<file path="src/rtl/seq_detector_param_pkg.sv">
// Shared helpers for the serial pattern detector and its match counter.
// Pure elaboration-time functions; no logic, no latency, no flow control.
package seq_detector_param_pkg;

  // Ceiling log2, minimum 1, used to size the history fill counter.
  function automatic int clog2(input int value);
    int result;
    int rem;
    result = 0;
    rem    = value - 1;
    while (rem > 0) begin
      result = result + 1;
      rem    = rem >> 1;
    end
    if (result < 1) result = 1;
    return result;
  endfunction

  // Largest value an unsigned counter of the given width can hold.
  function automatic longint unsigned cnt_max(input int width);
    return (longint'(1) << width) - 1;
  endfunction

endpackage

</file>
<file path="src/rtl/sat_counter.sv">
// Saturating up-counter with synchronous clear that wins over increment.
// Updates one cycle after inc/clr; no backpressure, holds at all-ones.
module sat_counter #(
  parameter int W = 8
) (
  input  logic         clk,
  input  logic         rst,
  input  logic         clr,
  input  logic         inc,
  output logic [W-1:0] q
);

  localparam logic [W-1:0] CNT_MAX = '1;

  logic [W-1:0] cnt_q;
  logic [W-1:0] cnt_d;

  always_comb begin
    cnt_d = cnt_q;
    if (clr) begin
      cnt_d = '0;
    end else if (inc && (cnt_q != CNT_MAX)) begin
      cnt_d = cnt_q + 1'b1;
    end
  end

  always_ff @(posedge clk or posedge rst) begin
    if (rst) begin
      cnt_q <= '0;
    end else begin
      cnt_q <= cnt_d;
    end
  end

  assign q = cnt_q;

endmodule

</file>
<file path="src/rtl/seq_detector_param.sv">
// Serial PATTERN detector: combinational Mealy out, registered out_q, saturating count.
// out is zero-latency; out_q/match_cnt follow one cycle later; valid=0 freezes state.
module seq_detector_param
  import seq_detector_param_pkg::*;
#(
  parameter int               PAT_W   = 4,
  parameter logic [PAT_W-1:0] PATTERN = 4'b1001,
  parameter bit               OVERLAP = 1'b1,
  parameter int               CNT_W   = 8
) (
  input  logic             clk,
  input  logic             rst,
  input  logic             data,
  input  logic             valid,
  input  logic             cnt_clr,
  output logic             out,
  output logic             out_q,
  output logic [CNT_W-1:0] match_cnt
);

  localparam int               FILL_W    = clog2(PAT_W);
  localparam logic [FILL_W-1:0] FILL_FULL = FILL_W'(PAT_W - 1);

  logic [PAT_W-2:0]  hist_q;
  logic [PAT_W-2:0]  hist_d;
  logic [FILL_W-1:0] fill_q;
  logic [FILL_W-1:0] fill_d;
  logic [PAT_W-1:0]  window;

  // Oldest history bit lands in the MSB, matching PATTERN's first-received bit.
  assign window = {hist_q, data};

  always_comb begin
    hist_d = hist_q;
    fill_d = fill_q;
    out    = valid && (fill_q == FILL_FULL) && (window == PATTERN);
    if (valid) begin
      hist_d = window[PAT_W-2:0];
      if (fill_q != FILL_FULL) begin
        fill_d = fill_q + 1'b1;
      end
      // Emptying the fill count is enough to stop matched bits being reused.
      if (out && !OVERLAP) begin
        fill_d = '0;
      end
    end
  end

  always_ff @(posedge clk or posedge rst) begin
    if (rst) begin
      hist_q <= '0;
      fill_q <= '0;
      out_q  <= 1'b0;
    end else begin
      hist_q <= hist_d;
      fill_q <= fill_d;
      out_q  <= out;
    end
  end

  sat_counter #(
    .W (CNT_W)
  ) u_match_cnt (
    .clk (clk),
    .rst (rst),
    .clr (cnt_clr),
    .inc (out),
    .q   (match_cnt)
  );

endmodule

</file>
<file path="config.mk">
export PLATFORM = ihp-sg13g2
export DESIGN_NAME = seq_detector_param
export DESIGN_NICKNAME = d
export VERILOG_FILES = /design/src/rtl/seq_detector_param_pkg.sv /design/src/rtl/sat_counter.sv /design/src/rtl/seq_detector_param.sv
export SDC_FILE = /design/constraint.sdc
export NUM_CORES = 1
export LEC_CHECK = 0
export ABC_AREA = 1
export ABC_CLOCK_PERIOD_IN_PS = 1400
export BUFFER_PORTS_ARGS = -buffer_cell sg13g2_buf_4
export CELL_PAD_IN_SITES_DETAIL_PLACEMENT = 1
export CELL_PAD_IN_SITES_GLOBAL_PLACEMENT = 1
export CORE_AREA = 25 25 88 91
export DETAILED_ROUTE_END_ITERATION = 8
export DIE_AREA = 0 0 113 116
export PLACE_DENSITY = 0.6
export SYNTH_ARGS = -nofsm -noshare
export SYNTH_HDL_FRONTEND = slang
export SYNTH_SLANG_ARGS = --single-unit
</file>
<file path="constraint.sdc">
create_clock -name clk -period 1.4 [get_ports clk]
set_input_delay 0.14 -clock clk [delete_from_list [all_inputs] [get_ports clk]]
set_output_delay 0.14 -clock clk [all_outputs]
set_load 0.01 [all_outputs]
</file>
== Word-level counts from Yosys, hierarchy flattened ==
Cells that the tools add are included.
Widths: inputs -> output; s select.

* Add/subtract/negate cells: 2
* Eq/ne operators: 4
* Mux-type cells: 2
* Reductions and logical operators: 5

{| class="wikitable"
|+ Operators by type and width
! kind !! count
|-
| $mux 8 || 2
|-
| $add 8x1->8 const B || 1
|-
| $ne 8x8->1 const B || 1
|-
| $eq 4x4->1 const B || 1
|-
| $logic_and 1x1->1 || 3
|-
| $add 2x1->2 const B || 1
|-
| $eq 2x2->1 const B || 1
|-
| $ne 2x2->1 const B || 1
|-
| $reduce_and 2->1 || 1
|-
| $reduce_bool 2->1 || 1
|}

* Register bits: 14
* Bits of input ports: 5
* Logic and storage cells: 17

== Depth between registers and ports, before layout ==
Gate-level depths: netlist of run 1.

* Depth in word-level cells: 6
* Gate-level depth with buffers: 8
* Mapped depth without buffers: 8

== By module ==
A second synthesis of run 1 with hierarchy kept.

* Cells, all modules: 85
* Area total of the unflattened synthesis: 1277.3 µm²

{| class="wikitable"
|+ Modules (own cells, without submodules)
! module !! instances !! cells each !! area each (µm²)
|-
| sat_counter || 1 || 58 || 809.2
|-
| seq_detector_param || 1 || 27 || 468.1
|}

== Worst setup path before layout of run 1 ==
OpenSTA, ideal clock, no wires.

* Kind: reg2reg
* Start: register u_match_cnt.cnt_q[0] (netlist: u_match_cnt.q[0])
* End: register u_match_cnt.cnt_q[2] (netlist: u_match_cnt.q[2])
* Setup time: 119 ps
* Arrival time: 946 ps
* Data required time: 1281 ps
* Slack: 335 ps
* Stages on the path, launching flop included: 8
* Buffers on the path: 0
* Period minus slack after synthesis: 1065 ps
* Path through: dfrbpq_1 -> nand3_1 -> nor3_2 -> nand4_1 -> nand2_2 -> nand2_2 -> nand2_1 -> nand2_1

* Word-level cells in the longest chain between the ends: 3

{| class="wikitable"
|+ RTL lines
! what !! line !! source
|-
| start: declaration || sat_counter.sv:15 || <nowiki>logic [W-1:0] cnt_q;</nowiki>
|-
| start signal: assignment || sat_counter.sv:31 || <nowiki>cnt_q <= cnt_d;</nowiki>
|-
| $add 8x1->8 or $ne 8x8->1 (tied branches) || sat_counter.sv:23, sat_counter.sv:22 ||
|-
| $mux 8 or $logic_and 1x1->1 (tied branches) || sat_counter.sv:22 || <nowiki>end else if (inc && (cnt_q != CNT_MAX)) begin</nowiki>
|-
| $mux 8 or $reduce_bool 2->1 (tied branches) || - ||
|}

Parallel ways exist; a longest one is shown, timed or not. The select of a mux whose other input is x is not followed.
A chain may end at the register's enable or synchronous reset.

== Final worst setup path of run 1 ==
* Start: register u_match_cnt.cnt_q[0] (netlist: u_match_cnt.q[0])
* End: register u_match_cnt.cnt_q[5] (netlist: u_match_cnt.q[5])

Same word-level chain as after synthesis.

==> results of run 1 <==
## sequential cells by signal, summed over array words and instances (netlist names)
name	cells
out_q	1
fill_q	2
u_match_cnt.q	8
hist_q	3
## synth_stat cells
cell,number,area share [%]
a21oi_1,3,2.2
o21ai_1,5,3.7
nor2_1,8,4.7
nand2_2,2,1.8
buf_2,1,0.73
and2_1,1,0.73
nand4_1,1,0.88
nor3_2,1,1.3
nor2b_1,1,0.73
nand3_1,8,5.8
a21o_1,1,1.0
nor4_2,1,1.8
dfrbpq_1,14,55
nand2_1,18,11
inv_1,12,5.3
nor3_1,5,3.7
## what timing repair did
action	CTS	global route
resized for setup	0	0
setup buffers	0	1
setup endpoints to repair	0	5
hold endpoints to repair	0	0
hold buffers	0	0
## power by group
part           internal (mW)  total, mW  switching, mW
combinational         0.0133     0.0352         0.0218
clock                 0.0434      0.127         0.0838
sequential             0.541      0.546        0.00408
## per-stage QoR
step                instances  instance area (sq um)
CTS                       100                   1480
global placement           97                   1450
global route              101                   1480
detailed placement         97                   1450
floorplan                  82                   1240
finish                    101                   1480
## per-layer routing
metal | global-route usage [%] | wire [um] | vias up
Metal1 | - | - | 315
Metal2 | 6.29 | 1170 | 277
Metal5 | 0 | 0 | -
Metal3 | 4.51 | 1180 | 0
Metal4 | 0 | 0 | 0
## layout make-up
cell class	instances	area, sq um
Fill cell	298	2530
Sequential cell	14	686
Multi-Input combinational cell	55	481
Timing Repair Buffer	17	225
Inverter	12	65.3
Clock buffer	3	27.2
## logic make-up (layout without fill, tap and decap cells)
group                  Yosys count  after routing  synth area share (%)
AND/OR/NAND/NOR                 46             46                  31.9
flip-flops                      14             14                  55.3
buffers and inverters           13             32                  5.99
AO/OA/AOI/OAI                    9              9                  6.87
## path summary, 6_finish.rpt
check / from / end / slack, ps
min in group asynchronous: rst / u_match_cnt.q[6]$_DFFE_PP0P_ / 290
hold / removal: cnt_clr / u_match_cnt.q[7]$_DFFE_PP0P_ / 120
setup reg to reg: u_match_cnt.q[0]$_DFFE_PP0P_ / u_match_cnt.q[5]$_DFFE_PP0P_ / 250
max in group asynchronous: rst / hist_q[1]$_DFFE_PP0P_ / 800
hold reg to reg: hist_q[1]$_DFFE_PP0P_ / hist_q[2]$_DFFE_PP0P_ / 290
setup / recovery: u_match_cnt.q[0]$_DFFE_PP0P_ / u_match_cnt.q[5]$_DFFE_PP0P_ / 250
==> results.txt, run 1 <==
H-Tree Depth: 1
Crit path launch type: flip-flop
R2R cell count: 7
Max-fanout violation count: 0
Synth Register Bits: 14
# clock sinks: 14
Min Hold Slack: 116 ps
Die Span X: 113 um
CP Depth: 7
Initial antenna violation count: 0
Pre-CTS WS: 157 ps
Antenna-violating nets left: 0
Slew Viols, Final: 0
Placer Congestion: 0.482
Fin. Hold Viols: 0
DPL Wire Length: 1840 um
Share of cells above drive strength 1: 20.8%
Die height: 116 um
1st-pass router iterations: 4
Final setup margin: 249 ps
Via Count: 592
Crit path cell chain: nand3_1 -> nor3_2 -> nand4_1 -> nand2_2 -> nand2_2 -> nand2_1 -> nand2_1
Outcome: complete, no violations
Ant diodes: 0
Vias in the first global route: 644
Root Buffer: buf_2
Worst Hold Class: input pin to flip-flop
Setup TNS: 0 ps
Total track usage: 2.66%
IO buf count: 14
Max stage delay cell, worst path: dfrbpq_1
Setup crit end kind: flip-flop
Worst VDD drop: 2.94 mV
Core Rows: 17
Reg clk slew, reported paths: 90 ps
CP required: 1480 ps
Initial Util: 31.0%
Via/cell ratio: 5.86
Most common cell after layout, fill and taps aside: nand2_1
P_leak: 155 nW
Post-Route Utilization: 37.0%
WP data arrival: 1230 ps
GRT overflow: 0
Most frequent cells in the layout: nand2_1 (18), dfrbpq_1 (14), buf_4 (14)
Pwr/cell area: 477 nW/um^2
Post-Syn Area per Cell: 15.1 sq um
RSZ-0062 raised after global routing: no
Worst rel slew slack: 88.7%
Hold-critical path depth: 2
CTS buffer count: 3
Final Skew: 9.70 ps
Pin count of the biggest net entering global routing: 9
Number of DRC markers in iteration 0: 29
Setup violation total in the final timing report: 0
CP max FO: 7
Global-route wire length before repair: 3840 um
Die Footprint: 13100 sq um
Core area: 4010 sq um
CP top delay family: simple AND/OR/NAND/NOR gates
Max frequency: 869 MHz
Post-Syn Nets: 87
Least-Margin Pin Slew: 283 ps
Clock latency at the later pin of the worst-skew pair: 180 ps
Synth warnings: 1
N_taps: 0
Fin nets: 108
Fin crit share: 82.2%
Peak per-stage delay on the critical path: 250 ps
Residual DRC count: 0
CTS Buffer Depth: 2
Routed WL: 2350 um
WP buf/inv: 0
Wirelength per Cell: 23.2 um
Total power draw: 0.708 mW
Area growth syn-to-layout: 19.6%
Critical path type: flip-flop to flip-flop
Min cycle time layout: 1150 ps
Yosys cell types: 16
TritonCTS clock tree: done
I/O pin count: 15
Synthesized area: 1240 sq um
Post-Synthesis Cells: 82
Seq/Total Area, Yosys: 55.3%
Maxcap violations: 0
Note: power is estimated with default switching activity, not from simulation.
==> run 2: changes to the inputs <==
Settings changed: ABC_CLOCK_PERIOD_IN_PS 1400 to 1100.
Clock period 1.4 ns to 1.1 ns, I/O delays scaled along.
==> run 2 against run 1 <==
  * Global-route usage is 0.094 points higher
  * Sequential share of layout area is 3.7 points lower
  * Core utilization is 3.5 points higher
  * Register-to-register slack worse by 210 ps
  * Sequential cell count stayed put
  * Largest cell class unchanged
  * Via count is 2.9% higher
  * Combinational power is 53% higher
  * Sequential power is 28% higher
  * Clock skew is 2.8 ps lower
==> results.txt, run 2 (same netlist as run 1, synthesis figures left out) <==
Max-fanout violation count: 0 (unchanged)
WP data arrival: 1120 ps (was 1230 ps)
CTS buffer count: 3 (unchanged)
Initial antenna violation count: 0 (unchanged)
Fin crit share: 96.2% (was 82.2%)
Crit path cell chain: nand3_1 -> nor3_2 -> nand4_1 -> nand2_2 -> buf_1 -> nand3_1 -> nand2_2 (was nand3_1 -> nor3_2 -> nand4_1 -> nand2_2 -> nand2_2 -> nand2_1 -> nand2_1)
TritonCTS clock tree: done (unchanged)
Core Rows: 17 (unchanged)
Fin nets: 119 (was 108)
Inst Count DP: 107 (was 97)
Number of DRC markers in iteration 0: 20 (was 29)
H-Tree Depth: 1 (unchanged)
Metal2 Track Usage GR: 6.36% (was 6.29%)
Antenna-violating nets left: 0 (unchanged)
Global-route wire length before repair: 4050 um (was 3840 um)
Non-Filler Instances: 112 (was 101)
Pin count of the biggest net entering global routing: 9 (unchanged)
Worst rel slew slack: 90.8% (was 88.7%)
Root Buffer: buf_2 (unchanged)
Setup violation total in the final timing report: 0 (unchanged)
CP top delay family: simple AND/OR/NAND/NOR gates (unchanged)
CP required: 1160 ps (was 1480 ps)
Peak per-stage delay on the critical path: 200 ps (was 250 ps)
Post-Route Utilization: 40.5% (was 37.0%)
Least-Margin Pin Slew: 231 ps (was 283 ps)
Die height: 116 um (unchanged)
Initial Util: 31.0% (unchanged)
IO buf count: 14 (unchanged)
Final Skew: 6.92 ps (was 9.70 ps)
Grt Metal4 use: 0% (unchanged)
Pwr/cell area: 557 nW/um^2 (was 477 nW/um^2)
Metal2 wire length: 1230 um (was 1170 um)
Clock latency at the later pin of the worst-skew pair: 170 ps (was 180 ps)
Max stage delay cell, worst path: dfrbpq_1 (unchanged)
Core area: 4010 sq um (unchanged)
Via/cell ratio: 5.44 (was 5.86)
Vias in the first global route: 685 (was 644)
Metal3 routed WL: 1170 um (was 1180 um)
CTS Hold Bufs: 0 (unchanged)
Setup TNS: 0 ps (unchanged)
Total track usage: 2.76% (was 2.66%)
Routed wl Metal4: 26 um (was 0 um)
Setup crit end kind: flip-flop (unchanged)
Share of cells above drive strength 1: 31.3% (was 20.8%)
1st-pass router iterations: 4 (unchanged)
P_leak: 148 nW (was 155 nW)
Total power draw: 0.906 mW (was 0.708 mW)
I/O pin count: 15 (unchanged)
Outcome: complete, no violations (unchanged)
Most common cell after layout, fill and taps aside: nand2_1 (unchanged)
Placer Congestion: 0.480 (was 0.482)
Ant diodes: 0 (unchanged)
# clock sinks: 14 (unchanged)
Final Cell Area: 1630 sq um (was 1480 sq um)
DPL Wire Length: 1920 um (was 1840 um)
Reg clk slew, reported paths: 80 ps (was 90 ps)
CTS Buffer Depth: 2 (unchanged)
N_taps: 0 (unchanged)
Max FFs per register: 8 (unchanged)
Worst VDD drop: 2.40 mV (was 2.94 mV)
Most frequent cells in the layout: nand2_1 (14), buf_4 (13), inv_1 (11), dfrbpq_1 (11), buf_1 (9) (was nand2_1 (18), dfrbpq_1 (14), buf_4 (14))
WP buf/inv: 1 (was 0)
Most Used Layer, Global Route: Metal2 (unchanged)
Maxcap violations: 0 (unchanged)
Wirelength per Cell: 21.7 um (was 23.2 um)
Area growth syn-to-layout: 31.0% (was 19.6%)
Fin. Hold Viols: 0 (unchanged)
Worst Hold Class: input pin to flip-flop (unchanged)
Routed WL: 2430 um (was 2350 um)
CP max FO: 5 (was 7)
Crit path launch type: flip-flop (unchanged)
Critical path type: flip-flop to flip-flop (unchanged)
Min cycle time layout: 1060 ps (was 1150 ps)
Max frequency: 945 MHz (was 869 MHz)
DP Area: 1540 sq um (was 1450 sq um)
Die Span X: 113 um (unchanged)
Metal3 Resource Use GR: 4.79% (was 4.51%)
Via Count: 609 (was 592)
Slew Viols, Final: 0 (unchanged)
GRT overflow: 0 (unchanged)
RSZ-0062 raised after global routing: yes (was no)
Residual DRC count: 0 (unchanged)
Die Footprint: 13100 sq um (unchanged)
==> run 2: cell types whose count changed in the layout (fill, tap and decap cells not counted), sizes merged <==
| cell | delta |
|---|---|
| buf | +11 |
==> run 2: through the flow <==
stage | hold slack [ps] | setup WS, ps
2_1_floorplan | 166 | 35.0
3_3_place_gp | 271 | 119
3_5_place_dp | 275 | 97.3
4_1_cts | 76.3 | 50.8
5_1_grt | 71.8 | -59.2
6_report | 86.9 | 41.8
==> run 2: timing repair <==
action / CTS / global route
setup buffers: 0 / 2
setup endpoints to repair: 0 / 8
gates resized for setup: 0 / 14
==> run 2: path summary, 6_finish.rpt <==
| kind | end | slack [ps] | start | depth (start not counted) |
|---|---|---|---|---|
| max in group asynchronous | u_match_cnt.q[6]$_DFFE_PP0P_ | 650 | rst | 3 |
| worst min-delay path | u_match_cnt.q[7]$_DFFE_PP0P_ | 90 | cnt_clr | 2 |
| worst min register to register | fill_q[1]$_DFFE_PP0P_ | 310 | fill_q[1]$_DFFE_PP0P_ | 1 |
| min in group asynchronous | u_match_cnt.q[7]$_DFFE_PP0P_ | 320 | rst | 2 |
| worst max-delay path | u_match_cnt.q[6]$_DFFE_PP0P_ | 40 | u_match_cnt.q[1]$_DFFE_PP0P_ | 7 |
| worst max register to register | u_match_cnt.q[6]$_DFFE_PP0P_ | 40 | u_match_cnt.q[1]$_DFFE_PP0P_ | 7 |
==> run 2: per-layer routing <==
metal   up-vias  share of wire, %
Metal1      335                 -
Metal2      269                51
Metal3        5                48
Metal4        0               1.1
Metal5        -                 0
==> run 2: cell type report <==
| type | instances | area, sq um |
|---|---|---|
| inverters | 12 | 67.1 |
| fillers | 298 | 2380 |
| multi-input cells | 55 | 503 |
| flip-flops and latches | 14 | 691 |
| clock buffers | 3 | 27.2 |
| repair buffers | 28 | 337 |
==> run 2: power breakdown <==
group	internal [mW]	total (mW)	switching, mW
Clock	0.0550	0.153	0.0982
Sequential	0.693	0.699	0.00586
Combinational	0.0225	0.0538	0.0313
Total	0.770	0.906	0.135
==> run 3: changes to the inputs <==
Settings changed: GPL_TIMING_DRIVEN set to 0.
==> run 3 against run 2 <==
  * First-iteration DRC count decreased by 15%
  * Non-clock buffer count rose by 4
  * Sequential power barely moved
  * Combinational power fell by 9.9%
  * Global-route usage down 0.12 points
  * Clock skew down 2.5 ps
  * Hold slack got worse by 15 ps
  * Largest cell class unchanged
==> results.txt, run 3 (same netlist as run 1, synthesis figures left out) <==
Wirelength per Cell: 20.4 um (was 21.7 um)
Max frequency: 925 MHz (was 945 MHz)
Flop pwr share: 77.2% (was 77.1%)
Final setup margin: 19.2 ps (was 41.8 ps)
Min cycle time layout: 1080 ps (was 1060 ps)
Maxcap violations: 0 (unchanged)
Antenna-violating nets left: 0 (unchanged)
Die Footprint: 13100 sq um (unchanged)
IO buf count: 13 (was 14)
Gate power share: 5.4% (was 5.9%)
Worst rel slew slack: 91.2% (was 90.8%)
Core area: 4010 sq um (unchanged)
NetSw: 0.137 mW (was 0.135 mW)
Initial Util: 31.0% (unchanged)
Vias in the first global route: 692 (was 685)
Max stage delay cell, worst path: dfrbpq_2 (was dfrbpq_1)
Most common cell after layout, fill and taps aside: nand2_1 (unchanged)
Worst Hold Class: input pin to flip-flop (unchanged)
Critical path type: flip-flop to flip-flop (unchanged)
Max-fanout violation count: 0 (unchanged)
P_leak: 146 nW (was 148 nW)
1st-pass router iterations: 4 (unchanged)
Int Power: 0.765 mW (was 0.770 mW)
Via/cell ratio: 5.28 (was 5.44)
Inst Count DP: 98 (was 107)
Most common cell on crit path: buf_1
Routed WL: 2360 um (was 2430 um)
Fin nets: 123 (was 119)
CP max FO: 4 (was 5)
DPL Wire Length: 1790 um (was 1920 um)
WP data arrival: 1150 ps (was 1120 ps)
Post-Route Utilization: 40.1% (was 40.5%)
Core Rows: 17 (unchanged)
R2R cell count: 10 (was 7)
TritonCTS clock tree: done (unchanged)
Number of DRC markers in iteration 0: 17 (was 20)
Max FFs per register: 8 (unchanged)
Reg clk slew, reported paths: 80 ps (about the same)
Most frequent cells in the layout: nand2_1 (18), buf_1 (16), inv_1 (12), buf_4 (12), dfrbpq_1 (11) (was nand2_1 (14), buf_4 (13), inv_1 (11), dfrbpq_1 (11), buf_1 (9))
Fin crit share: 98.3% (was 96.2%)
Initial antenna violation count: 0 (unchanged)
Critical path startpoint: u_match_cnt.q[2]$_DFFE_PP0P_ (was u_match_cnt.q[1]$_DFFE_PP0P_)
Setup violation total in the final timing report: 0 (unchanged)
Global-route wire length before repair: 3830 um (was 4050 um)
Root Buffer: buf_2 (unchanged)
FF-to-FF Start: u_match_cnt.q[2]$_DFFE_PP0P_ (was u_match_cnt.q[1]$_DFFE_PP0P_)
Slew Viols, Final: 0 (unchanged)
Fin. Hold Viols: 0 (unchanged)
Worst flop-to-flop path endpoint: u_match_cnt.q[4]$_DFFE_PP0P_ (was u_match_cnt.q[6]$_DFFE_PP0P_)
Net Sw Frac: 15.2% (was 14.9%)
Clock latency at the later pin of the worst-skew pair: 180 ps (was 170 ps)
CTS buffer count: 3 (unchanged)
Ant diodes: 0 (unchanged)
Placer Congestion: 0.486 (was 0.480)
Pre-CTS WS: -182 ps (was 97.3 ps)
Die height: 116 um (unchanged)
Pwr/cell area: 561 nW/um^2 (was 557 nW/um^2)
I/O pin count: 15 (unchanged)
Non-Filler Instances: 116 (was 112)
R2R setup slack: 20 ps (was 40 ps)
Area growth syn-to-layout: 29.7% (was 31.0%)
Crit path cell chain: nand3_1 -> buf_1 -> buf_1 -> buf_1 -> buf_1 -> nor2_2 -> nor2_1 -> nor3_1 -> nand2_1 -> nand2_1 (was nand3_1 -> nor3_2 -> nand4_1 -> nand2_2 -> buf_1 -> nand3_1 -> nand2_2)
Final Skew: 4.41 ps (was 6.92 ps)
Setup TNS: 0 ps (unchanged)
Worst VDD drop: 2.35 mV (was 2.40 mV)
N_taps: 0 (unchanged)
Die Span X: 113 um (unchanged)
Share of cells above drive strength 1: 23.3% (was 31.3%)
CTS Buffer Depth: 2 (unchanged)
# clock sinks: 14 (unchanged)
# fillers: 299 (was 298)
Peak per-stage delay on the critical path: 230 ps (was 200 ps)
Worst setup path end: u_match_cnt.q[4]$_DFFE_PP0P_ (was u_match_cnt.q[6]$_DFFE_PP0P_)
Min Hold Slack: 72.1 ps (was 86.9 ps)
Total track usage: 2.64% (was 2.76%)
Pin count of the biggest net entering global routing: 9 (unchanged)
Total power draw: 0.902 mW (was 0.906 mW)
RSZ-0062 raised after global routing: yes (unchanged)
GRT overflow: 0 (unchanged)
Residual DRC count: 0 (unchanged)
Crit path launch type: flip-flop (unchanged)
CTS Hold Bufs: 0 (unchanged)
Setup crit end kind: flip-flop (unchanged)
Via Count: 612 (was 609)
H-Tree Depth: 1 (unchanged)
Outcome: complete, no violations (unchanged)
Final Cell Area: 1610 sq um (was 1630 sq um)
DP Area: 1450 sq um (was 1540 sq um)
Clock share of power: 17.5% (was 16.9%)
Least-Margin Pin Slew: 220 ps (was 231 ps)
CP required: 1170 ps (was 1160 ps)
==> run 3: per-layer routing <==
layer,GRT usage [%],routed length [um],vias to the layer above
Metal4,0,3,0
Metal1,-,-,346
Metal5,0,0,-
Metal3,4.42,1110,2
Metal2,6.29,1250,264
==> run 3: what timing repair did <==
item                       CTS  global route
setup endpoints to repair    7             9
setup buffers               10             5
gates resized for setup      3             2
pin swaps                    3             6
==> run 3: how the worst min path moves through the flow <==
stage	from	endpoint	slack, ps	cells after the start
after floorplan	cnt_clr	u_match_cnt.q[7]$_DFFE_PP0P_	170	1
after global placement	cnt_clr	u_match_cnt.q[7]$_DFFE_PP0P_	270	2
after detailed placement	valid	hist_q[1]$_DFFE_PP0P_	270	2
after CTS	valid	hist_q[1]$_DFFE_PP0P_	70	2
after global routing	cnt_clr	u_match_cnt.q[7]$_DFFE_PP0P_	60	2
final	valid	hist_q[1]$_DFFE_PP0P_	70	2
==> run 3: power groups by stage <==
stage	sequential, mW	clock [mW]	combinational [mW]
after floorplan	0.710	0	0.0259
after global placement	0.710	0	0.0440
after detailed placement	0.712	0	0.0454
after CTS	0.696	0.166	0.0471
after global routing	0.694	0.186	0.0558
final	0.696	0.158	0.0485
==> run 3: critical path, delay by kind of cell, from the launching register on <==
kind	cells	cell delay, ps
buffers and inverters	4	320
DFF	1	230
and+or+nand+nor	6	440
==> run 3: cell type report <==
| type | instances | area [sq um] | share of cell area, % |
|---|---|---|---|
| flip-flops and latches | 14 | 691 | 43.0 |
| multi-input cells | 55 | 484 | 30.1 |
| repair buffers | 31 | 332 | 20.6 |
| inverters | 12 | 65.3 | 4.06 |
| clock buffers | 3 | 27.2 | 1.69 |
| plain buffers | 1 | 9.07 | 0.564 |
